Note: the PDK is modified. The flow below ran on ASAP7 with modified .lib files, in which the cells' delays, pin capacitances and power were randomly rescaled. The results are therefore not those of the original ASAP7. The other PDK files (.lef, .gds, wire RC) are unchanged.

[src/rtl/pipe_pkg.sv]
// Shared definitions for the inter-stage pipeline registers: stage state
// encoding plus control/data bundle layouts for each CPU stage boundary.
package pipe_pkg;

  typedef enum logic [1:0] {
    ST_EMPTY = 2'd0,
    ST_ONE   = 2'd1,
    ST_FULL  = 2'd2
  } stage_state_t;

  // ID/EX control bundle field offsets
  localparam int ID_EX_ALUOP_LSB    = 0;
  localparam int ID_EX_ALUOP_W      = 4;
  localparam int ID_EX_ALUSRC_BIT   = 4;
  localparam int ID_EX_REGDST_BIT   = 5;
  localparam int ID_EX_BRANCH_BIT   = 6;
  localparam int ID_EX_MEMREAD_BIT  = 7;
  localparam int ID_EX_MEMWRITE_BIT = 8;
  localparam int ID_EX_MEMTOREG_BIT = 9;
  localparam int ID_EX_REGWRITE_BIT = 10;
  localparam int ID_EX_JUMP_BIT     = 11;
  localparam int ID_EX_CTRL_W       = 12;

  // EX/MEM and MEM/WB carry only the fields still needed downstream
  localparam int EX_MEM_MEMREAD_BIT  = 0;
  localparam int EX_MEM_MEMWRITE_BIT = 1;
  localparam int EX_MEM_MEMTOREG_BIT = 2;
  localparam int EX_MEM_REGWRITE_BIT = 3;
  localparam int EX_MEM_CTRL_W       = 4;

  localparam int MEM_WB_MEMTOREG_BIT = 0;
  localparam int MEM_WB_REGWRITE_BIT = 1;
  localparam int MEM_WB_CTRL_W       = 2;

  // Data bundle widths per boundary
  localparam int IF_ID_DATA_W  = 48;
  localparam int ID_EX_DATA_W  = 64;
  localparam int EX_MEM_DATA_W = 56;
  localparam int MEM_WB_DATA_W = 40;

endpackage

[src/rtl/pipe_entry.sv]
// One pipeline entry: valid flag plus control and data registers.
// Clear drops valid and ctrl but keeps data; clear beats load.
module pipe_entry
  import pipe_pkg::*;
#(
  parameter int CTRL_W = ID_EX_CTRL_W,
  parameter int DATA_W = ID_EX_DATA_W
) (
  input  logic              clk,
  input  logic              rst,
  input  logic              load,
  input  logic              clear,
  input  logic [CTRL_W-1:0] in_ctrl,
  input  logic [DATA_W-1:0] in_data,
  output logic              valid,
  output logic [CTRL_W-1:0] ctrl,
  output logic [DATA_W-1:0] data
);

  logic              valid_reg;
  logic [CTRL_W-1:0] ctrl_reg;
  logic [DATA_W-1:0] data_reg;

  always_ff @(posedge clk) begin
    if (rst) begin
      valid_reg <= 1'b0;
      ctrl_reg  <= '0;
      data_reg  <= '0;
    end else if (clear) begin
      valid_reg <= 1'b0;
      ctrl_reg  <= '0;
    end else if (load) begin
      valid_reg <= 1'b1;
      ctrl_reg  <= in_ctrl;
      data_reg  <= in_data;
    end
  end

  assign valid = valid_reg;
  assign ctrl  = ctrl_reg;
  assign data  = data_reg;

endmodule

[src/rtl/pipe_stage_skid.sv]
// Pipeline boundary register with valid/ready handshake, flush and an
// optional two-entry skid buffer that registers in_ready.
module pipe_stage_skid
  import pipe_pkg::*;
#(
  parameter int CTRL_W = ID_EX_CTRL_W,
  parameter int DATA_W = ID_EX_DATA_W,
  parameter bit SKID   = 1'b1
) (
  input  logic              clk,
  input  logic              rst,
  input  logic              flush,
  input  logic              in_valid,
  output logic              in_ready,
  input  logic [CTRL_W-1:0] in_ctrl,
  input  logic [DATA_W-1:0] in_data,
  output logic              out_valid,
  input  logic              out_ready,
  output logic [CTRL_W-1:0] out_ctrl,
  output logic [DATA_W-1:0] out_data,
  output logic [1:0]        occupancy
);

  logic              acc;
  logic              rel;
  logic              m_load;
  logic              m_clear;
  logic              m_valid;
  logic [CTRL_W-1:0] m_ctrl;
  logic [DATA_W-1:0] m_data;
  logic [CTRL_W-1:0] m_in_ctrl;
  logic [DATA_W-1:0] m_in_data;
  logic              s_valid;

  assign acc = in_valid & in_ready;
  assign rel = m_valid & out_ready;

  pipe_entry #(.CTRL_W(CTRL_W), .DATA_W(DATA_W)) u_main (
    .clk     (clk),
    .rst     (rst),
    .load    (m_load),
    .clear   (m_clear),
    .in_ctrl (m_in_ctrl),
    .in_data (m_in_data),
    .valid   (m_valid),
    .ctrl    (m_ctrl),
    .data    (m_data)
  );

  generate
    if (SKID) begin : g_skid
      stage_state_t      state_reg, state_next;
      logic              in_ready_reg;
      logic              s_load, s_clear, m_from_skid;
      logic [CTRL_W-1:0] s_ctrl;
      logic [DATA_W-1:0] s_data;

      pipe_entry #(.CTRL_W(CTRL_W), .DATA_W(DATA_W)) u_skid (
        .clk     (clk),
        .rst     (rst),
        .load    (s_load),
        .clear   (s_clear),
        .in_ctrl (in_ctrl),
        .in_data (in_data),
        .valid   (s_valid),
        .ctrl    (s_ctrl),
        .data    (s_data)
      );

      always_ff @(posedge clk) begin
        if (rst) begin
          state_reg    <= ST_EMPTY;
          in_ready_reg <= 1'b1;
        end else begin
          state_reg    <= state_next;
          in_ready_reg <= (state_next != ST_FULL);
        end
      end

      always_comb begin
        state_next  = state_reg;
        m_load      = 1'b0;
        m_clear     = 1'b0;
        s_load      = 1'b0;
        s_clear     = 1'b0;
        m_from_skid = 1'b0;
        if (flush) begin
          state_next = ST_EMPTY;
          m_clear    = 1'b1;
          s_clear    = 1'b1;
        end else begin
          case (state_reg)
            ST_EMPTY: if (acc) begin
              state_next = ST_ONE;
              m_load     = 1'b1;
            end
            ST_ONE: begin
              if (acc && rel) begin
                m_load = 1'b1;
              end else if (acc) begin
                state_next = ST_FULL;
                s_load     = 1'b1;
              end else if (rel) begin
                state_next = ST_EMPTY;
                m_clear    = 1'b1;
              end
            end
            ST_FULL: if (rel) begin
              state_next  = ST_ONE;
              m_load      = 1'b1;
              m_from_skid = 1'b1;
              s_clear     = 1'b1;
            end
            default: state_next = ST_EMPTY;
          endcase
        end
      end

      assign in_ready  = in_ready_reg;
      assign m_in_ctrl = m_from_skid ? s_ctrl : in_ctrl;
      assign m_in_data = m_from_skid ? s_data : in_data;
    end else begin : g_pass
      // Ready passes straight through from downstream
      assign in_ready  = ~m_valid | out_ready;
      assign m_load    = acc & ~flush;
      assign m_clear   = flush | (rel & ~acc);
      assign m_in_ctrl = in_ctrl;
      assign m_in_data = in_data;
      assign s_valid   = 1'b0;
    end
  endgenerate

  // Bubbles never present live control bits (RegWrite/MemWrite)
  assign out_valid = m_valid;
  assign out_ctrl  = m_valid ? m_ctrl : '0;
  assign out_data  = m_data;
  assign occupancy = {1'b0, m_valid} + {1'b0, s_valid};

endmodule

[config.mk]
export PLATFORM = asap7
export DESIGN_NAME = pipe_stage_skid
export DESIGN_NICKNAME = d
export VERILOG_FILES = /design/src/rtl/pipe_pkg.sv /design/src/rtl/pipe_entry.sv /design/src/rtl/pipe_stage_skid.sv
export SDC_FILE = /design/constraint.sdc
export NUM_CORES = 1
export LEC_CHECK = 0
export BUFFER_PORTS_ARGS = -buffer_cell BUFx2_ASAP7_75t_R
export CAP_MARGIN = 20
export CORE_UTILIZATION = 55
export CORNER = TC
export DETAILED_ROUTE_END_ITERATION = 10
export PLACE_DENSITY = 0.82
export SETUP_SLACK_MARGIN = 10.0
export SLEW_MARGIN = 10
export SYNTH_ARGS = -nofsm -noshare
export SYNTH_HDL_FRONTEND = slang
export SYNTH_SLANG_ARGS = --single-unit
export TC_NLDM_LIB_FILES = /design/modified/asap7sc7p5t_AO_RVT_TT_nldm_211120.lib /design/modified/asap7sc7p5t_INVBUF_RVT_TT_nldm_220122.lib /design/modified/asap7sc7p5t_OA_RVT_TT_nldm_211120.lib /design/modified/asap7sc7p5t_SIMPLE_RVT_TT_nldm_211120.lib /design/modified/asap7sc7p5t_SEQ_RVT_TT_nldm_220123.lib
export TNS_END_PERCENT = 50
[constraint.sdc]
# times in ps, capacitances in fF
create_clock -name clk -period 415 [get_ports clk]
set_input_delay 103.75 -clock clk [delete_from_list [all_inputs] [get_ports clk]]
set_output_delay 103.75 -clock clk [all_outputs]
set_load 1 [all_outputs]
[asap7_excerpts/config.mk]
# Some lines of asap7/config.mk
# A value set with ?= is a default, which the design's own settings replace.
export DONT_USE_CELLS          = *x1p*_ASAP7* *xp*_ASAP7*
export DONT_USE_CELLS          += SDF* ICG*
export MIN_ROUTING_LAYER       ?= M2
export MIN_CLK_ROUTING_LAYER   ?= M4
export MAX_ROUTING_LAYER       ?= M7
[asap7_excerpts/tech.lef]
# Some lines of asap7/lef/asap7_tech_1x_201209.lef
LAYER M2
  TYPE ROUTING ;
  DIRECTION HORIZONTAL ;
  WIDTH 0.018 ;
  PITCH 0.045 0.036 ;
END M2
LAYER M3
  TYPE ROUTING ;
  DIRECTION VERTICAL ;
  PITCH 0.036 ;
  WIDTH 0.018 ;
END M3
LAYER M4
  TYPE ROUTING ;
  DIRECTION HORIZONTAL ;
  PITCH 0.048 ;
  WIDTH 0.024 ;
END M4
LAYER M5
  TYPE ROUTING ;
  DIRECTION VERTICAL ;
  PITCH 0.048 ;
  WIDTH 0.024 ;
END M5
LAYER M6
  TYPE ROUTING ;
  DIRECTION HORIZONTAL ;
  PITCH 0.064 ;
  WIDTH 0.032 ;
END M6
LAYER M7
  TYPE ROUTING ;
  DIRECTION VERTICAL ;
  PITCH 0.064 ;
  WIDTH 0.032 ;
  TYPE ROUTING ;
  DIRECTION VERTICAL ;
END M7
# Some lines of asap7/lef/asap7sc7p5t_28_R_1x_220121a.lef
SITE asap7sc7p5t
  CLASS CORE ;
  SIZE 0.054 BY 0.270 ;
END asap7sc7p5t
[asap7_excerpts/setRC.tcl]
# Some lines of asap7/setRC.tcl
# Resistance in kohm and capacitance in fF, per um of wire. Final timing uses extracted values instead.
set_layer_rc -layer M2 -resistance 4.62311E-02 -capacitance 1.84542E-01
set_layer_rc -layer M3 -resistance 3.63251E-02 -capacitance 1.53955E-01
set_layer_rc -layer M4 -resistance 2.03083E-02 -capacitance 1.89434E-01
set_layer_rc -layer M5 -resistance 1.93005E-02 -capacitance 1.71593E-01
set_layer_rc -layer M6 -resistance 1.18619E-02 -capacitance 1.76146E-01
set_layer_rc -layer M7 -resistance 1.25311E-02 -capacitance 1.47030E-01
set_wire_rc -signal -resistance 3.23151E-02 -capacitance 1.73323E-01
set_wire_rc -clock -resistance 5.13971E-02 -capacitance 1.44549E-01
[asap7_excerpts/modified/cells.lib]
/* modified .lib (not the original values) */
/* An excerpt, not the whole library; the values are the modified ones that the flow read. Cells:
   for some kinds of gate, the type with the most total area after synthesis (run 1). Some cells of
   the worst setup path after layout (run 1) are included. Some of that path's arcs have their delay
   table, with only the index points near the path's slews and loads. Of an arc's conditions, only
   those that set its delay on the path are kept. Further tables are examples, with their first few
   index points only. Units and nominal conditions, the same in each file, are given once. Other
   cells, attributes and tables are omitted. */
/* /design/modified/asap7sc7p5t_AO_RVT_TT_nldm_211120.lib (modified) */
library (asap7sc7p5t_AO_RVT_TT_nldm_211120) {
  delay_model : table_lookup;
  capacitive_load_unit (1,ff);
  leakage_power_unit : "1pW";
  time_unit : "1ps";
  voltage_unit : "1V";
  input_threshold_pct_fall : 50;
  input_threshold_pct_rise : 50;
  nom_voltage : 0.7;
  output_threshold_pct_fall : 50;
  output_threshold_pct_rise : 50;
  slew_lower_threshold_pct_fall : 10;
  slew_lower_threshold_pct_rise : 10;
  slew_upper_threshold_pct_fall : 90;
  slew_upper_threshold_pct_rise : 90;
  lu_table_template (delay_template_7x7_x1) {
    variable_1 : input_net_transition;
    variable_2 : total_output_net_capacitance;
  }
  cell (AO32x1_ASAP7_75t_R) {
    area : 0.11664;
    leakage_power () {
      value : 72.5583;
    }
    pin (Y) {
      direction : output;
      function : "(A1 * A2 * A3) + (B1 * B2)";
      timing () {
        related_pin : "A3";
        timing_sense : positive_unate;
        timing_type : combinational;
        when : "(A1 * A2 * B1 * !B2)";
        cell_rise (delay_template_7x7_x1) {
          index_1 ("40, 80");
          index_2 ("0.72, 1.44");
          values ( \
            "21.0231, 23.7938", \
            "24.3094, 27.1672" \
          );
        }
      }
    }
    pin (A1) {
      direction : input;
      capacitance : 0.527519;
    }
    pin (A2) {
      direction : input;
      capacitance : 0.437716;
    }
    pin (A3) {
      direction : input;
      capacitance : 0.488593;
    }
    pin (B1) {
      direction : input;
      capacitance : 0.465204;
    }
    pin (B2) {
      direction : input;
      capacitance : 0.42119;
    }
  }
}
/* /design/modified/asap7sc7p5t_INVBUF_RVT_TT_nldm_220122.lib (modified) */
library (asap7sc7p5t_INVBUF_RVT_TT_nldm_211120) {
  lu_table_template (delay_template_7x7_x1) {
    variable_1 : input_net_transition;
    variable_2 : total_output_net_capacitance;
  }
  cell (BUFx10_ASAP7_75t_R) {
    area : 0.20412;
    pin (Y) {
      direction : output;
      function : "A";
      timing () {
        related_pin : "A";
        timing_sense : positive_unate;
        timing_type : combinational;
        cell_fall (delay_template_7x7_x1) {
          index_1 ("10, 20, 40");
          index_2 ("92.16, 184.32");
          values ( \
            "33.951, 52.8838", \
            "36.1956, 55.1197", \
            "40.4744, 59.3508" \
          );
        }
      }
    }
    pin (A) {
      direction : input;
      capacitance : 1.20694;
    }
  }
  cell (BUFx6f_ASAP7_75t_R) {
    area : 0.1458;
    leakage_power () {
      value : 229.192;
    }
    pin (Y) {
      direction : output;
      function : "A";
    }
    pin (A) {
      direction : input;
      capacitance : 1.20287;
    }
  }
  cell (INVx1_ASAP7_75t_R) {
    area : 0.04374;
    leakage_power () {
      value : 45.5313;
    }
    pin (Y) {
      direction : output;
      function : "!A";
      timing () {
        related_pin : "A";
        timing_sense : negative_unate;
        timing_type : combinational;
        cell_fall (delay_template_7x7_x1) {
          index_1 ("40, 80, 160");
          index_2 ("1.44, 2.88, 5.76, 11.52");
          values ( \
            "16.0403, 22.1249, 31.5441, 48.2895", \
            "21.3461, 29.8769, 42.4282, 61.2326", \
            "28.115, 39.929, 57.3555, 82.9163" \
          );
        }
      }
    }
    pin (A) {
      direction : input;
      capacitance : 0.694319;
    }
  }
}
/* /design/modified/asap7sc7p5t_OA_RVT_TT_nldm_211120.lib (modified) */
library (asap7sc7p5t_OA_RVT_TT_nldm_211120) {
  lu_table_template (delay_template_7x7_x1) {
    variable_1 : input_net_transition;
    variable_2 : total_output_net_capacitance;
  }
  power_lut_template (power_template_7x7_x1) {
    variable_1 : input_transition_time;
    variable_2 : total_output_net_capacitance;
  }
  cell (OA211x2_ASAP7_75t_R) {
    area : 0.11664;
    leakage_power () {
      value : 106.159;
    }
    pin (Y) {
      direction : output;
      function : "(A1 * B * C) + (A2 * B * C)";
      timing () {
        related_pin : "A1";
        timing_sense : positive_unate;
        timing_type : combinational;
        cell_rise (delay_template_7x7_x1) {
          index_1 ("5, 10");
          index_2 ("1.44, 2.88");
          values ( \
            "23.4443, 27.1753", \
            "24.7, 28.4357" \
          );
        }
      }
      internal_power () {
        related_pin : "C";
        when : "(!A1 * A2 * B)";
        rise_power (power_template_7x7_x1) {
          index_1 ("5, 10");
          index_2 ("1.44, 2.88, 5.76");
          values ( \
            "0.147785, 0.15264, 0.158842", \
            "0.146237, 0.151201, 0.157829" \
          );
        }
      }
    }
    pin (A1) {
      direction : input;
      capacitance : 0.522258;
    }
    pin (A2) {
      direction : input;
      capacitance : 0.553092;
    }
    pin (B) {
      direction : input;
      capacitance : 0.421379;
    }
    pin (C) {
      direction : input;
      capacitance : 0.432766;
    }
  }
}
/* /design/modified/asap7sc7p5t_SIMPLE_RVT_TT_nldm_211120.lib (modified) */
library (asap7sc7p5t_SIMPLE_RVT_TT_nldm_211120) {
  lu_table_template (delay_template_7x7_x1) {
    variable_1 : input_net_transition;
    variable_2 : total_output_net_capacitance;
  }
  power_lut_template (power_template_7x7_x1) {
    variable_1 : input_transition_time;
    variable_2 : total_output_net_capacitance;
  }
  cell (AND2x4_ASAP7_75t_R) {
    area : 0.1458;
    leakage_power () {
      value : 155.778;
    }
    pin (Y) {
      direction : output;
      function : "(A * B)";
    }
    pin (A) {
      direction : input;
      capacitance : 1.17624;
    }
    pin (B) {
      direction : input;
      capacitance : 1.13438;
    }
  }
  cell (AND5x2_ASAP7_75t_R) {
    area : 0.2916;
    pin (Y) {
      direction : output;
      function : "(A * B * C * D * E)";
      timing () {
        related_pin : "A";
        timing_sense : positive_unate;
        timing_type : combinational;
        cell_fall (delay_template_7x7_x1) {
          index_1 ("10, 20, 40");
          index_2 ("5.76, 11.52, 23.04");
          values ( \
            "21.1928, 28.0767, 41.4551", \
            "23.8418, 30.7366, 44.124", \
            "28.4775, 35.3706, 48.7345" \
          );
        }
      }
    }
    pin (A) {
      direction : input;
      capacitance : 1.14703;
    }
    pin (B) {
      direction : input;
      capacitance : 1.09132;
    }
    pin (C) {
      direction : input;
      capacitance : 1.12449;
    }
    pin (D) {
      direction : input;
      capacitance : 1.08976;
    }
    pin (E) {
      direction : input;
      capacitance : 1.07517;
    }
  }
  cell (NAND2x1_ASAP7_75t_R) {
    area : 0.08748;
    leakage_power () {
      value : 66.6019;
    }
    pin (Y) {
      direction : output;
      function : "(!A) + (!B)";
      timing () {
        related_pin : "B";
        timing_sense : negative_unate;
        timing_type : combinational;
        cell_rise (delay_template_7x7_x1) {
          index_1 ("80, 160, 320");
          index_2 ("0.72, 1.44");
          values ( \
            "24.6358, 31.3104", \
            "34.1661, 43.1372", \
            "48.472, 60.1482" \
          );
        }
      }
      internal_power () {
        related_pin : "B";
        rise_power (power_template_7x7_x1) {
          index_1 ("5, 10, 20");
          index_2 ("0.72, 1.44");
          values ( \
            "0.100825, 0.104836", \
            "0.0968588, 0.100001", \
            "0.0929349, 0.0953259" \
          );
        }
      }
    }
    pin (A) {
      direction : input;
      capacitance : 1.25753;
    }
    pin (B) {
      direction : input;
      capacitance : 1.25772;
    }
  }
  cell (NOR2x1_ASAP7_75t_R) {
    area : 0.08748;
    leakage_power () {
      value : 48.4171;
    }
    pin (Y) {
      direction : output;
      function : "(!A * !B)";
      timing () {
        related_pin : "A";
        timing_sense : negative_unate;
        timing_type : combinational;
        cell_rise (delay_template_7x7_x1) {
          index_1 ("5, 10");
          index_2 ("0.72, 1.44, 2.88");
          values ( \
            "7.69181, 10.017, 14.5977", \
            "8.93795, 11.2815, 15.886" \
          );
        }
      }
    }
    pin (A) {
      direction : input;
      capacitance : 1.01137;
    }
    pin (B) {
      direction : input;
      capacitance : 1.02735;
    }
  }
  cell (OR2x2_ASAP7_75t_R) {
    area : 0.08748;
    leakage_power () {
      value : 135.167;
    }
    pin (Y) {
      direction : output;
      function : "(A) + (B)";
      timing () {
        related_pin : "A";
        timing_sense : positive_unate;
        timing_type : combinational;
        cell_rise (delay_template_7x7_x1) {
          index_1 ("5, 10, 20");
          index_2 ("1.44, 2.88");
          values ( \
            "11.0272, 13.0379", \
            "12.0786, 14.0988", \
            "14.0855, 16.0797" \
          );
        }
      }
    }
    pin (A) {
      direction : input;
      capacitance : 0.643531;
    }
    pin (B) {
      direction : input;
      capacitance : 0.66137;
    }
  }
  cell (XOR2x2_ASAP7_75t_R) {
    area : 0.16038;
    leakage_power () {
      value : 177.078;
    }
    pin (Y) {
      direction : output;
      function : "(A * !B) + (!A * B)";
      timing () {
        related_pin : "A";
        timing_sense : positive_unate;
        timing_type : combinational;
        when : "!B";
        cell_rise (delay_template_7x7_x1) {
          index_1 ("5, 10");
          index_2 ("1.44, 2.88");
          values ( \
            "24.8611, 29.0774", \
            "26.163, 30.3765" \
          );
        }
      }
    }
    pin (A) {
      direction : input;
      capacitance : 1.35363;
    }
    pin (B) {
      direction : input;
      capacitance : 1.42889;
    }
  }
}
/* /design/modified/asap7sc7p5t_SEQ_RVT_TT_nldm_220123.lib (modified) */
library (asap7sc7p5t_SEQ_RVT_TT_nldm_220123) {
  lu_table_template (delay_template_7x7) {
    variable_1 : input_net_transition;
    variable_2 : total_output_net_capacitance;
  }
  power_lut_template (passive_power_template_7x1) {
    variable_1 : input_transition_time;
  }
  cell (DFFHQNx1_ASAP7_75t_R) {
    area : 0.2916;
    leakage_power () {
      value : 238.926;
    }
    pin (QN) {
      direction : output;
      function : "IQN";
      timing () {
        related_pin : "CLK";
        timing_sense : non_unate;
        timing_type : rising_edge;
        cell_rise (delay_template_7x7) {
          index_1 ("10, 20, 40");
          index_2 ("1.44, 2.88, 5.76, 11.52");
          values ( \
            "57.234, 65.7277, 79.965, 105.254", \
            "60.7219, 69.2147, 83.453, 108.742", \
            "66.5031, 75.002, 89.2358, 114.539" \
          );
        }
      }
    }
    pin (CLK) {
      direction : input;
      capacitance : 0.631399;
      internal_power () {
        when : "(!D * !QN)";
        fall_power (passive_power_template_7x1) {
          index_1 ("5, 10");
          values ( \
            "0.556622, 0.553293" \
          );
        }
      }
    }
    pin (D) {
      direction : input;
      capacitance : 0.743233;
    }
    ff (IQN,IQNN) {
      clocked_on : "CLK";
      next_state : "!D";
    }
  }
}
(results with the modified .lib)
== After elaboration in Yosys (flattened, before gate mapping) ==
Cells that the tools add are included.
Operators by class
  equal/unequal tests: 3
  reduce and logical (&&, ||, !) cells: 6
  bitwise logic cells: 4
  add/subtract/negate cells: 1
  muxes and demuxes: 25
Operators by type and width (count)
  $mux 64: 1
  $mux 12: 2
  $mux 1: 14
  $mux 2: 6
  $pmux 2 s3: 1
  $reduce_and 2->1: 2
  $reduce_or 2->1: 2
  $pmux 1 s3: 1
  $add 1x1->2: 1
  $and 1x1->1: 2
  $eq 2x1->1 const B: 1
  $eq 2x2->1 const B: 1
  $logic_not 2->1: 1
  $ne 2x2->1 const B: 1
  $not 1->1: 2
  $logic_and 1x1->1: 1
Storage, ports and cells
  flip-flop bits (word level): 157
  bits of input ports: 81

== Longest topological paths before layout ==
Gate-level depths: netlist (run 1).
  word-level depth: 8
  depth in mapped cells: 9
  depth with buffers taken out: 5

== Hierarchy ==
Synthesis (run 1) repeated with hierarchy kept, for this count alone.
Second synthesis, totals
  cell total of the unflattened synthesis: 912
  area total of the unflattened synthesis: 112.426 um^2
Modules (own cells, without submodules)
  pipe_entry: seq. area each 22.453 um^2, cells each 340, instances 2, area each 44.775 um^2
  pipe_stage_skid: seq. area each 0.875 um^2, cells each 232, instances 1, area each 22.876 um^2

== Worst setup path after synthesis (run 1) ==
Ideal clock, no wire load.
  path type: input -> register
  start point: input port flush
  end point: register u_main.data_reg[12] (netlist: u_main.data[12])
  slack: 167.7 ps
  arrival: 225.9 ps
  stages on the path: 8
  cells stage by stage: INVx1 -> AND5x2 -> BUFx6f -> AO21x2 -> AND2x4 -> BUFx6f -> BUFx6f -> AO32x1
Between the ends
  word-level cells in the longest chain between the ends: 3
Ends and longest elaborated chain
  start, declared: RTL line pipe_stage_skid.sv:12  | input logic flush,
  $mux 1: RTL line pipe_stage_skid.sv:87  | if (flush) begin
  $not 1->1 (no line)
  $reduce_and 2->1 (no line)
  end signal, assigned: RTL line pipe_entry.sv:35  | data_reg <= in_data;
  end, declared: RTL line pipe_entry.sv:22  | logic [DATA_W-1:0] data_reg;
Parallel ways exist; a longest one is shown, timed or not.
A chain may end at the register's enable or synchronous reset.

== Worst setup path in the final report (run 1) ==
  start point: register g_skid.state_reg[1]
  end point: register u_main.data_reg[7] (netlist: u_main.data[7])
Between the ends
  word-level cells in the longest chain between the ends: 5
Ends and longest elaborated chain
  start, declared: RTL line pipe_stage_skid.sv:52  | stage_state_t state_reg, state_next;
  start signal, assigned: RTL line pipe_stage_skid.sv:75  | state_reg <= state_next;
  branches (longest 5 deep; another with $pmux 1 s3)
Parallel ways; which one is timed is not known.

== Cells and area after synthesis (run 1), for the excerpt's cell types ==
Cells by type
  DFFHQNx1: count 157, area of all instances 45.781 um^2
  NAND2x1: count 152, area of all instances 13.297 um^2
  OA211x2: count 77, area of all instances 8.981 um^2
  AO32x1: count 75, area of all instances 8.748 um^2
  OR2x2: count 76, area of all instances 6.648 um^2
  INVx1: count 82, area of all instances 3.587 um^2
  BUFx6f: count 22, area of all instances 3.208 um^2
  NOR2x1: count 16, area of all instances 1.400 um^2
  XOR2x2: count 2, area of all instances 0.321 um^2
  AND2x4: count 2, area of all instances 0.292 um^2
  AND5x2: count 1, area of all instances 0.292 um^2
  types not in the excerpt (16): count 57, area of all instances 5.001 um^2
  total: count 719, area of all instances 97.555 um^2

== Worst setup path after layout (run 1), arc by arc ==
Loads are pin plus wire capacitance. Wire resistance can move a delay away from a plain table lookup.
Start of the path
  path type: register -> register
  clock arrival at the launching flip-flop: 50.2 ps
Arc by arc
  DFFHQNx1: pins CLK to QN, transitions rise to rise, input wire delay 0.0 ps, input transition 12.7 ps, load 3.82 fF, arc delay 71.2 ps, output arrival 121.4 ps
  INVx1: pins A to Y, transitions rise to fall, input wire delay 0.2 ps, input transition 49.2 ps, load 2.95 fF, arc delay 24.1 ps, output arrival 145.7 ps
  AND5x2: pins A to Y, transitions fall to fall, input wire delay 0.2 ps, input transition 27.9 ps, load 3.18 fF, arc delay 22.5 ps, output arrival 168.4 ps
  BUFx10: pins A to Y, transitions fall to fall, input wire delay 0.1 ps, input transition 12.0 ps, load 164.48 fF, arc delay 25.4 ps, output arrival 193.9 ps
  NAND2x1: pins B to Y, transitions fall to rise, input wire delay 149.6 ps, input transition 469.3 ps, load 0.64 fF, arc delay 60.3 ps, output arrival 403.8 ps
  AO32x1: pins A3 to Y, transitions rise to rise, input wire delay 0.1 ps, input transition 65.6 ps, load 0.82 fF, arc delay 23.5 ps, output arrival 427.3 ps
At the end point
  arrival: 427.4 ps
  required time: 448.5 ps
  slack: 21.1 ps

(results with the modified .lib)
==> key figures, run 1 <==
Yosys
  • YS warnings: 1
  • Share of the synthesized area in the top cell type: 46.93%
  • Post-Synthesis Cells: 719
  • Synth top area cells: DFFHQNx1 47%, NAND2x1 14%, OA211x2 9.2%, AO32x1 9.0%, OR2x2 6.8%
  • Ys flop type: DFFHQNx1
  • Adder-Cell Fraction of Synth Area: 0%
  • Synthesized Nets: 800
  • Simple-gate area share of the yosys netlist: 23.36%
  • Async set-reset flop share out of synthesis: 0%
  • Syn Area/Cell: 0.1357 µm²
  • Area share of xor/xnor cells in the synthesized design: 0.3288%
  • Most frequent cell after synthesis: DFFHQNx1
  • Post-synthesis cell type count: 27
  • Compound-gate portion of the synthesized area: 19.07%
  • Synth top cells by count: 157 x DFFHQNx1, 152 x NAND2x1, 82 x INVx1, 77 x OA211x2, 76 x OR2x2
  • Synthesized cell area: 97.56 µm²
  • Seq/Total Area, Yosys: 46.93%
  • Leading area contributor after synthesis: DFFHQNx1
  • Main combinational cell family by area after synthesis: simple AND/OR/NAND/NOR gates
  • Register bit total from synthesis: 157

Worst setup path
  • Worst reg-to-reg setup slack: 21 ps
  • Max FO, Critical Path: 152
  • CP Capture Type: register
  • Critical path's top delay family: simple AND/OR/NAND/NOR gates
  • CP Data Required Time: 449 ps
  • CP arrival: 427 ps
  • Critical Path Start Type: register
  • CP Buf/Inv Count: 2
  • Slowest CP cell: DFFHQNx1
  • Cell breakdown of the critical path: INVx1 -> AND5x2 -> BUFx10 -> NAND2x1 -> AO32x1
  • Slowest Stage Delay on Critical Path: 71 ps
  • Critical path type: register to register

Routing
  • Routed WL: 1768 µm
  • Routed Antenna Nets: 0
  • Drt drc: 0
  • Vias/cell: 6.928
  • Iteration-0 DRC Markers: 170
  • Via count: 6,623
  • Routed length per instance: 1.849 µm
  • TritonRoute pass-1 iters: 4

Clocking
  • Maximum buffer depth of the clock tree: 2
  • CTS root buf: BUFx4
  • Cts hold-fix bufs: 0
  • # H-tree levels: 4
  • Clk sinks: 157
  • CTS tree: done
  • Post-cts repair resize count: 0
  • Clk Latency, worst-skew pair: 50 ps
  • CTS Buf Count: 17
  • Setup bufs post-CTS: 0
  • Worst-path clk slew: 13 ps

Floorplanning
  • IO Count: 161
  • Die width: 15.32 µm
  • Initial Utilization: 55.51%
  • Chip height: 15.32 µm
  • FP Rows: 49
  • Die ar.: 234.6 µm²
  • Core area: 175.7 µm²

Timing
  • Crit path time final: 393.9 ps
  • Slew of the pin with the lowest slew margin: 479.0 ps
  • Rel. slew slack: -49.67%
  • Total negative slack: 0 ps
  • FMAX: 2539 MHz
  • Setup-failing EPs final: 0
  • RSZ-0062 raised after global routing: no
  • Pins Over Slew Limit: 89
  • Final hold vios: 0
  • Clock Skew: 5.542 ps
  • Final worst path period share: 94.92%

Placement
  • Estimated wirelength of the detail-placed design: 1152 µm
  • IO Port Bufs: 160
  • Routability cong.: 0.5571
  • Placed Instance Area: 106.8 µm²

Run
  • Max Cap Viol: 0

Layout
  • Fillers: 944
  • # nets final: 927
  • Design Area, Final: 112.4 µm²
  • Synth-to-layout area growth: 15.21%
  • Share of cells above drive strength 1: 42.31%
  • Fin util: 63.95%
  • Inserted Diodes: 0

Power
  • Pwr dens: 8028 mW/mm²
  • Leak Pwr: 83.88 nW
  • Total power: 0.0009024 W
  • Peak supply drop: 0.002984 V

Outcome
  • Failing checks: slew limit
  • Outcome: finished with violations

GRT
  • GRT overflow: 0
  • First-pass GRT wire length: 2877 µm
  • All-layer global routing usage: 9.366%
  • Vias in the first global route: 6,300
  • Largest net degree at the start of global routing: 153

Hold path
  • Worst hold path type: register to register
[cell type report]
| cell class | count | area [µm²] | area share, % |
|---|---|---|---|
| flip-flops and latches | 157 | 45.78 | 40.73 |
| multi-input cells | 418 | 41.71 | 37.11 |
| repair buffers | 167 | 12.68 | 11.29 |
| clock buffers | 23 | 4.330 | 3.853 |
| inverters | 85 | 3.805 | 3.386 |
| well taps | 98 | 2.858 | 2.542 |
| clock inverters | 8 | 1.225 | 1.090 |
[through the flow]
step / std cells / setup slack, ps / hold slack (ps)
2_1_floorplan: 719 / 167.7 / 62.58
3_3_place_gp: 925 / 112.6 / 60.24
3_5_place_dp: 925 / 108.8 / 60.54
4_1_cts: 956 / 124.9 / 60.62
5_1_grt: 956 / 97.49 / 62.07
6_report: 956 / 21.10 / 60.17
[logic make-up (layout without fill, tap and decap cells)]
| logic type | Yosys count | in the layout |
|---|---|---|
| compound gates | 160 | 160 |
| xor+xnor | 2 | 2 |
| buf+inv | 144 | 283 |
| flops | 157 | 157 |
| simple gates | 256 | 256 |
[metal layers]
layer,global-route usage (%),vias up,wire (µm)
M6,0,0,0
M5,3.238,0,81
M1,-,2680,-
M2,21.40,3481,690
M3,17.10,370,777
M4,4.500,92,218
M7,0,-,0
[placed cells by master, fill, tap and decap left out]
cell	count
AND2x2	2
INVx6	3
AO32x1	75
OA211x2	77
INVx1	82
AND2x4	2
INVx3	2
INVx5	1
AOI211x1	1
BUFx10	22
BUFx5	3
OR5x1	1
NAND2x1	152
AO21x2	2
AND5x2	1
CKINVDCx5p33	2
OR2x2	76
BUFx6f	1
NOR2x1	16
XOR2x2	2
AND4x1	2
INVx2	2
BUFx3	3
BUFx4	1
OR3x1	1
BUFx2	160
DFFHQNx1	157
AO21x1	3
AND3x1	2
OR4x1	1
INVx4	1
AOI21x1	2
[worst min-delay path, delay by kind of cell (launching register included)]
kind,cells,cell delay [ps]
compound gates,1,14
buf+inv,1,9
flops,1,50
[report_power, final]
part           switching [W]   total, W  internal (W)
clock               0.000211   0.000355      0.000144
sequential        0.00000936   0.000472      0.000463
combinational      0.0000438  0.0000751     0.0000313
[worst paths after layout]
| kind | from | endpoint | depth (start not counted) |
|---|---|---|---|
| worst max-delay path | g_skid.state_reg[1] | u_main.data[7] | 5 |
| worst min-delay path | u_main.data[42] | u_main.data[42] | 2 |
| worst max register to register | g_skid.state_reg[1] | u_main.data[7] | 5 |
| worst min register to register | u_main.data[42] | u_main.data[42] | 2 |
Note: power is estimated with default switching activity, not from simulation.
==> inputs of run 2 (changes only) <==
--- a/config.mk
+++ b/config.mk
@@ -5,12 +5,12 @@
 export SDC_FILE = /design/constraint.sdc
 export NUM_CORES = 1
 export LEC_CHECK = 0
-export BUFFER_PORTS_ARGS = -buffer_cell BUFx2_ASAP7_75t_R
 export CAP_MARGIN = 20
-export CORE_UTILIZATION = 55
+export CORE_UTILIZATION = 45
 export CORNER = TC
 export DETAILED_ROUTE_END_ITERATION = 10
-export PLACE_DENSITY = 0.82
+export DONT_BUFFER_PORTS = 1
+export PLACE_DENSITY = 0.63
 export SETUP_SLACK_MARGIN = 10.0
 export SLEW_MARGIN = 10
 export SYNTH_ARGS = -nofsm -noshare
(results with the modified .lib)
==> run 2 against run 1 <==
Against the previous run:
- worst hold slack worse by 9.9 ps
- the run now ends clean
- critical path depth unchanged
- combinational power is 28% lower
- sequential share of layout area increased by 4.7 points
==> key figures, run 2 (synthesis gave the netlist of run 1 again) <==
Clocking
  • CTS tree: done
  • Clk Latency, worst-skew pair: 55 ps (+4 ps)
  • Worst-path clk slew: 13 ps (about the same)
  • Clk sinks: 157 (unchanged)
  • Setup bufs post-CTS: 0 (unchanged)
  • Post-cts repair resize count: 0 (unchanged)
  • CTS root buf: BUFx4
  • CTS Buf Count: 17 (unchanged)
  • Cts hold-fix bufs: 0 (unchanged)
  • Maximum buffer depth of the clock tree: 2 (unchanged)
  • # H-tree levels: 4 (unchanged)

Power
  • Leak Pwr: 75.25 nW (-10%)
  • Peak supply drop: 0.002746 V (-8.0%)
  • Pwr dens: 8761 mW/mm² (+9.1%)

GRT
  • First-pass GRT wire length: 2904 µm (+0.94%)
  • Vias in the first global route: 5,652 (-10%)
  • GRT overflow: 0 (unchanged)
  • All-layer global routing usage: 8.069% (-1.3 points)
  • Largest net degree at the start of global routing: 79 (-48%)

Placement
  • Estimated wirelength of the detail-placed design: 1198 µm (+4.0%)
  • Routability cong.: 0.5307 (-4.7%)
  • IO Port Bufs: 0 (-100%)

Worst setup path
  • Worst reg-to-reg setup slack: 95 ps (+74 ps)
  • CP Data Required Time: 447 ps (about the same)
  • Worst reg2reg startpoint: g_skid.state_reg[1]
  • CP Capture Type: register
  • CP arrival: 352 ps (-75 ps)
  • R2R depth: 5 (unchanged)
  • Critical Path Start Type: register
  • Critical path type: register to register
  • Worst R2R End: u_main.data[44]
  • Max FO, Critical Path: 74 (-51%)

Layout
  • Inserted Diodes: 0 (unchanged)
  • Commonest non-fill, non-tap cell in the layout: DFFHQNx1
  • # nets final: 766 (-17%)
  • Most frequent cells in the layout: 157 x DFFHQNx1, 152 x NAND2x1, 82 x INVx1, 77 x OA211x2, 76 x OR2x2
  • Share of cells above drive strength 1: 28.98% (-13 points)
  • Synth-to-layout area growth: 3.362%

Floorplanning
  • FP Rows: 54 (+10%)
  • Initial Utilization: 45.55% (-10 points)
  • Die ar.: 279.7 µm² (+19%)
  • Chip height: 16.72 µm (+9.2%)
  • Core area: 214.2 µm² (+22%)
  • IO Count: 161 (unchanged)
  • Die width: 16.72 µm (+9.2%)

Routing
  • Vias/cell: 7.532 (+8.7%)
  • Routed length per instance: 2.313 µm (+25%)
  • Iteration-0 DRC Markers: 126 (-26%)
  • TritonRoute pass-1 iters: 4 (unchanged)
  • Via count: 6,063 (-8.5%)
  • Drt drc: 0 (unchanged)
  • Routed WL: 1862 µm (+5.3%)
  • Routed Antenna Nets: 0 (unchanged)

Timing
  • Rel. slew slack: 33.39% (+83 points)
  • Setup-failing EPs final: 0 (unchanged)
  • Pins Over Slew Limit: 0 (-100%)
  • Final hold vios: 0 (unchanged)
  • Slew of the pin with the lowest slew margin: 213.1 ps (-265.8 ps)
  • Crit path time final: 320.0 ps (-73.91 ps)
  • Hold_ws: 50.27 ps (-9.898 ps)
  • FMAX: 3125 MHz (+23%)
  • Total negative slack: 0 ps (unchanged)
  • RSZ-0062 raised after global routing: no
  • Clock Skew: 10.37 ps (+4.832 ps)
  • Final worst path period share: 77.11% (-18 points)

Outcome
  • Outcome: finished, final reports clean

Hold path
  • Hold Path Sink: g_skid.state_reg[1]
  • Hold wc startpoint: rst
  • Worst hold path type: primary input to register
  • Worst hold stages: 2 (unchanged)

Run
  • Max Cap Viol: 0 (unchanged)
run 2: changes by cell type in the layout (fill, tap and decap cells not counted):
cell | before | now
INVx5 | 1 | 6
BUFx5 | 3 | 0
INVx3 | 2 | 0
BUFx2 | 160 | 0
INVx6 | 3 | 0
BUFx6f | 1 | 4
BUFx3 | 3 | 2
INVx4 | 1 | 4
CKINVDCx6p67 | 0 | 1
BUFx10 | 22 | 18
run 2: how the worst max path moves through the flow:
stage | startpoint | endpoint | cells past startpoint
final | g_skid.state_reg[1] | u_main.data[44] | 5
after CTS | g_skid.state_reg[1] | u_main.data[35] | 5
after floorplan | flush | u_main.data[12] | 8
after detailed placement | flush | u_main.data[35] | 5
after global routing | g_skid.state_reg[1] | u_main.data[49] | 5
after global placement | flush | u_main.data[38] | 5
run 2: report_power, final:
part,leakage [nW],switching (W),internal (W)
clock,4.50,0.000226,0.000131
combinational,34.7,0.0000345,0.0000197
sequential,36.1,0.00000948,0.000462
run 2: critical path, stage by stage (launching register included):
cell	delay (ps)
DFFHQNx1	71
INVx1	27
AND5x2	56
BUFx6f	28
OR2x2	29
AO32x1	17
run 2: final cells by class:
class | instances | area (µm²)
sequential | 157 | 45.78
multi-input combinational | 418 | 41.71
clock inverter | 12 | 1.852
fill | 1037 | 113.3
inverter | 85 | 3.805
tap | 108 | 3.149
clock buffer | 19 | 3.776
timing repair buffer | 6 | 0.7582
run 2: layer usage:
metal	global-route usage [%]	vias up	routed length (µm)
M1	-	2358	-
M2	16.71	3194	685
M3	14.11	402	781
M4	5.473	109	270
M5	3.862	0	125
M6	0	0	0
M7	0	-	0
run 2: through the flow:
| stage | util, % | setup slack [ps] | total power [W] | area, µm² | cells |
|---|---|---|---|---|---|
| global route | 47.09 | 94.64 | 0.0009067 | 100.8 | 805 |
| floorplan | - | 167.7 | 0.0005335 | 97.55 | 719 |
| finish | 47.09 | 95.01 | 0.0008834 | 100.8 | 805 |
| CTS | 47.09 | 111.6 | 0.0008897 | 100.8 | 805 |
| global placement | 44.46 | 86.39 | 0.0005362 | 95.21 | 774 |
| detailed placement | 44.46 | 82.43 | 0.0005374 | 95.21 | 774 |
==> inputs of run 3 (changes only) <==
==> constraint.sdc (replaced) <==
# times in ps, capacitances in fF
create_clock -name clk -period 330 [get_ports clk]
set_input_delay 82.5 -clock clk [delete_from_list [all_inputs] [get_ports clk]]
set_output_delay 82.5 -clock clk [all_outputs]
set_load 1 [all_outputs]
(results with the modified .lib)
==> run 3 against run 2 <==
Against the previous run:
- the run now ends with slew limit, setup timing unresolved
- flip-flop and latch count stayed put
- clock-buffer cell count stayed put
- via count hardly changed
- global-route usage is 0.052 points lower
- cell count is 0.50% higher
- clock power is 28% higher
- critical path depth stayed put
- clock skew is 5.3 ps lower
- total power is 27% higher
- die area stayed put
- critical path type unchanged
==> key figures, run 3 (synthesis gave the netlist of run 1 again) <==
Hold path
  • Hold Path Sink: g_skid.state_reg[1]
  • Worst hold path type: primary input to register
  • Hold wc startpoint: rst
  • Worst hold stages: 2 (unchanged)

Clocking
  • Post-cts repair resize count: 0 (unchanged)
  • Worst-path clk slew: 13 ps (about the same)
  • Clk sinks: 157 (unchanged)
  • Setup bufs post-CTS: 0 (unchanged)
  • Clk Latency, worst-skew pair: 51 ps (-4 ps)
  • Maximum buffer depth of the clock tree: 2 (unchanged)
  • CTS tree: done
  • CTS root buf: BUFx4
  • CTS Buf Count: 17 (unchanged)
  • # H-tree levels: 4 (unchanged)
  • Cts hold-fix bufs: 0 (unchanged)

Timing
  • Crit path time final: 338.3 ps (+18.30 ps)
  • Setup-failing EPs final: 17 (+17)
  • Pins Over Slew Limit: 34 (+34)
  • Final hold vios: 0 (unchanged)
  • RSZ-0062 raised after global routing: no
  • Hold_ws: 33.09 ps (-17.18 ps)
  • Final worst path period share: 102.5% (+25 points)
  • Clock Skew: 5.053 ps (-5.320 ps)
  • FMAX: 2956 MHz (-5.4%)
  • Final worst setup slack: -8.293 ps (-103.3 ps)
  • Rel. slew slack: -4.417% (-38 points)
  • Slew of the pin with the lowest slew margin: 334.1 ps (+121.0 ps)

Routing
  • Iteration-0 DRC Markers: 98 (-22%)
  • Drt drc: 0 (unchanged)
  • M3 routed WL: 767 µm (-1.8%)
  • Routed WL: 1855 µm (-0.38%)
  • Max Used Layer: M5
  • Vias/cell: 7.497 (-0.46%)
  • Via count: 6,065 (+0.033%)
  • M4 WL post-DR: 282 µm (+4.4%)
  • Routed length per instance: 2.293 µm (-0.87%)
  • Routed Antenna Nets: 0 (unchanged)
  • Wl on M2: 693 µm (+1.2%)
  • TritonRoute pass-1 iters: 3 (-1)

GRT
  • Vias in the first global route: 5,683 (+0.55%)
  • First-pass GRT wire length: 2924 µm (+0.69%)
  • GRT overflow: 0 (unchanged)
  • Largest net degree at the start of global routing: 153 (+94%)
  • All-layer global routing usage: 8.017% (-0.052 points)

Floorplanning
  • Die ar.: 279.7 µm² (unchanged)
  • Chip height: 16.72 µm (unchanged)
  • Core area: 214.2 µm² (unchanged)
  • Die width: 16.72 µm (unchanged)
  • Initial Utilization: 45.55% (unchanged)
  • FP Rows: 54 (unchanged)
  • IO Count: 161 (unchanged)

Outcome
  • Failing checks: slew limit, setup timing
  • Outcome: finished with violations

Worst setup path
  • CP Buf/Inv Count: 2 (unchanged)
  • R2R depth: 5 (unchanged)
  • Cell breakdown of the critical path: INVx1 -> AND5x2 -> BUFx10 -> NAND2x1 -> AO32x1
  • Critical path type: register to register
  • Worst R2R End: u_main.data[33]
  • Slowest Stage Delay on Critical Path: 71 ps (about the same)
  • Max FO, Critical Path: 152 (+110%)
  • Worst reg-to-reg setup slack: -8 ps (-103 ps)
  • CP Capture Type: register
  • Critical path's top delay family: flip-flops
  • CP arrival: 373 ps (+21 ps)
  • Critical Path Start Type: register
  • Slowest CP cell: DFFHQNx1
  • CP Data Required Time: 365 ps (-83 ps)
  • Worst reg2reg startpoint: g_skid.state_reg[1]

Placement
  • Worst slack at placement: 69.90 ps (-12.53 ps)
  • Estimated wirelength of the detail-placed design: 1215 µm (+1.4%)
  • Routability cong.: 0.5406 (+1.9%)
  • IO Port Bufs: 0 (unchanged)

Power
  • Peak supply drop: 0.004012 V (+46%)
  • Leak Pwr: 75.95 nW (+0.93%)
  • Pwr dens: 11,010 mW/mm² (+26%)

Layout
  • # nets final: 769 (+0.39%)
  • Share of cells above drive strength 1: 29.39% (+0.41 points)
  • Commonest non-fill, non-tap cell in the layout: DFFHQNx1
  • Most frequent cells in the layout: 157 x DFFHQNx1, 152 x NAND2x1, 82 x INVx1, 77 x OA211x2, 76 x OR2x2
  • Inserted Diodes: 0 (unchanged)
  • Synth-to-layout area growth: 4.304%

Run
  • Max Cap Viol: 0 (unchanged)
==> run 3: cell type report <==
class / instances / area, µm²
Clock buffer: 19 / 3.601
Fill cell: 1042 / 112.4
Sequential cell: 157 / 45.78
Timing Repair Buffer: 9 / 1.196
Multi-Input combinational cell: 418 / 41.71
Tap cell: 108 / 3.149
Inverter: 85 / 3.805
Clock inverter: 13 / 2.508
==> run 3: layer usage <==
layer	up-vias	track usage [%]
M1	2365	-
M2	3180	17.48
M3	416	13.65
M4	104	5.542
M5	0	3.240
M6	0	0
M7	-	0
==> run 3: power breakdown <==
part	internal [W]	total, W	switching, W
Combinational	0.0000255	0.0000691	0.0000436
Clock	0.000162	0.000458	0.000296
Sequential	0.000581	0.000593	0.0000120
==> run 3: worst max path at each step <==
stage / start / endpoint / slack (ps) / cells after the start
6_report: g_skid.state_reg[1] / u_main.data[33] / -8 / 5
5_1_grt: g_skid.state_reg[1] / u_main.data[34] / 33 / 5
4_1_cts: u_main.valid / occupancy[0] / 47 / 2
3_5_place_dp: flush / u_main.data[38] / 70 / 5
2_1_floorplan: flush / u_main.data[12] / 104 / 8
3_3_place_gp: flush / u_main.data[38] / 70 / 5
==> run 3: worst reg2reg max path, stage by stage (launching register included) <==
cell and delay, ps:
DFFHQNx1 71, INVx1 25, AND5x2 23, BUFx10 29, NAND2x1 151, AO32x1 22
==> run 3: stage by stage <==
step                TNS [ps]  total power, W  cells  area [µm²]  util [%]
floorplan                  0       0.0006709    719       97.55         -
global placement           0       0.0006749    777       95.64     44.66
detailed placement         0       0.0006766    777       95.64     44.66
CTS                        0        0.001131    809       101.8     47.52
global route               0        0.001150    809       101.8     47.52
finish                -82.57        0.001120    809       101.8     47.52
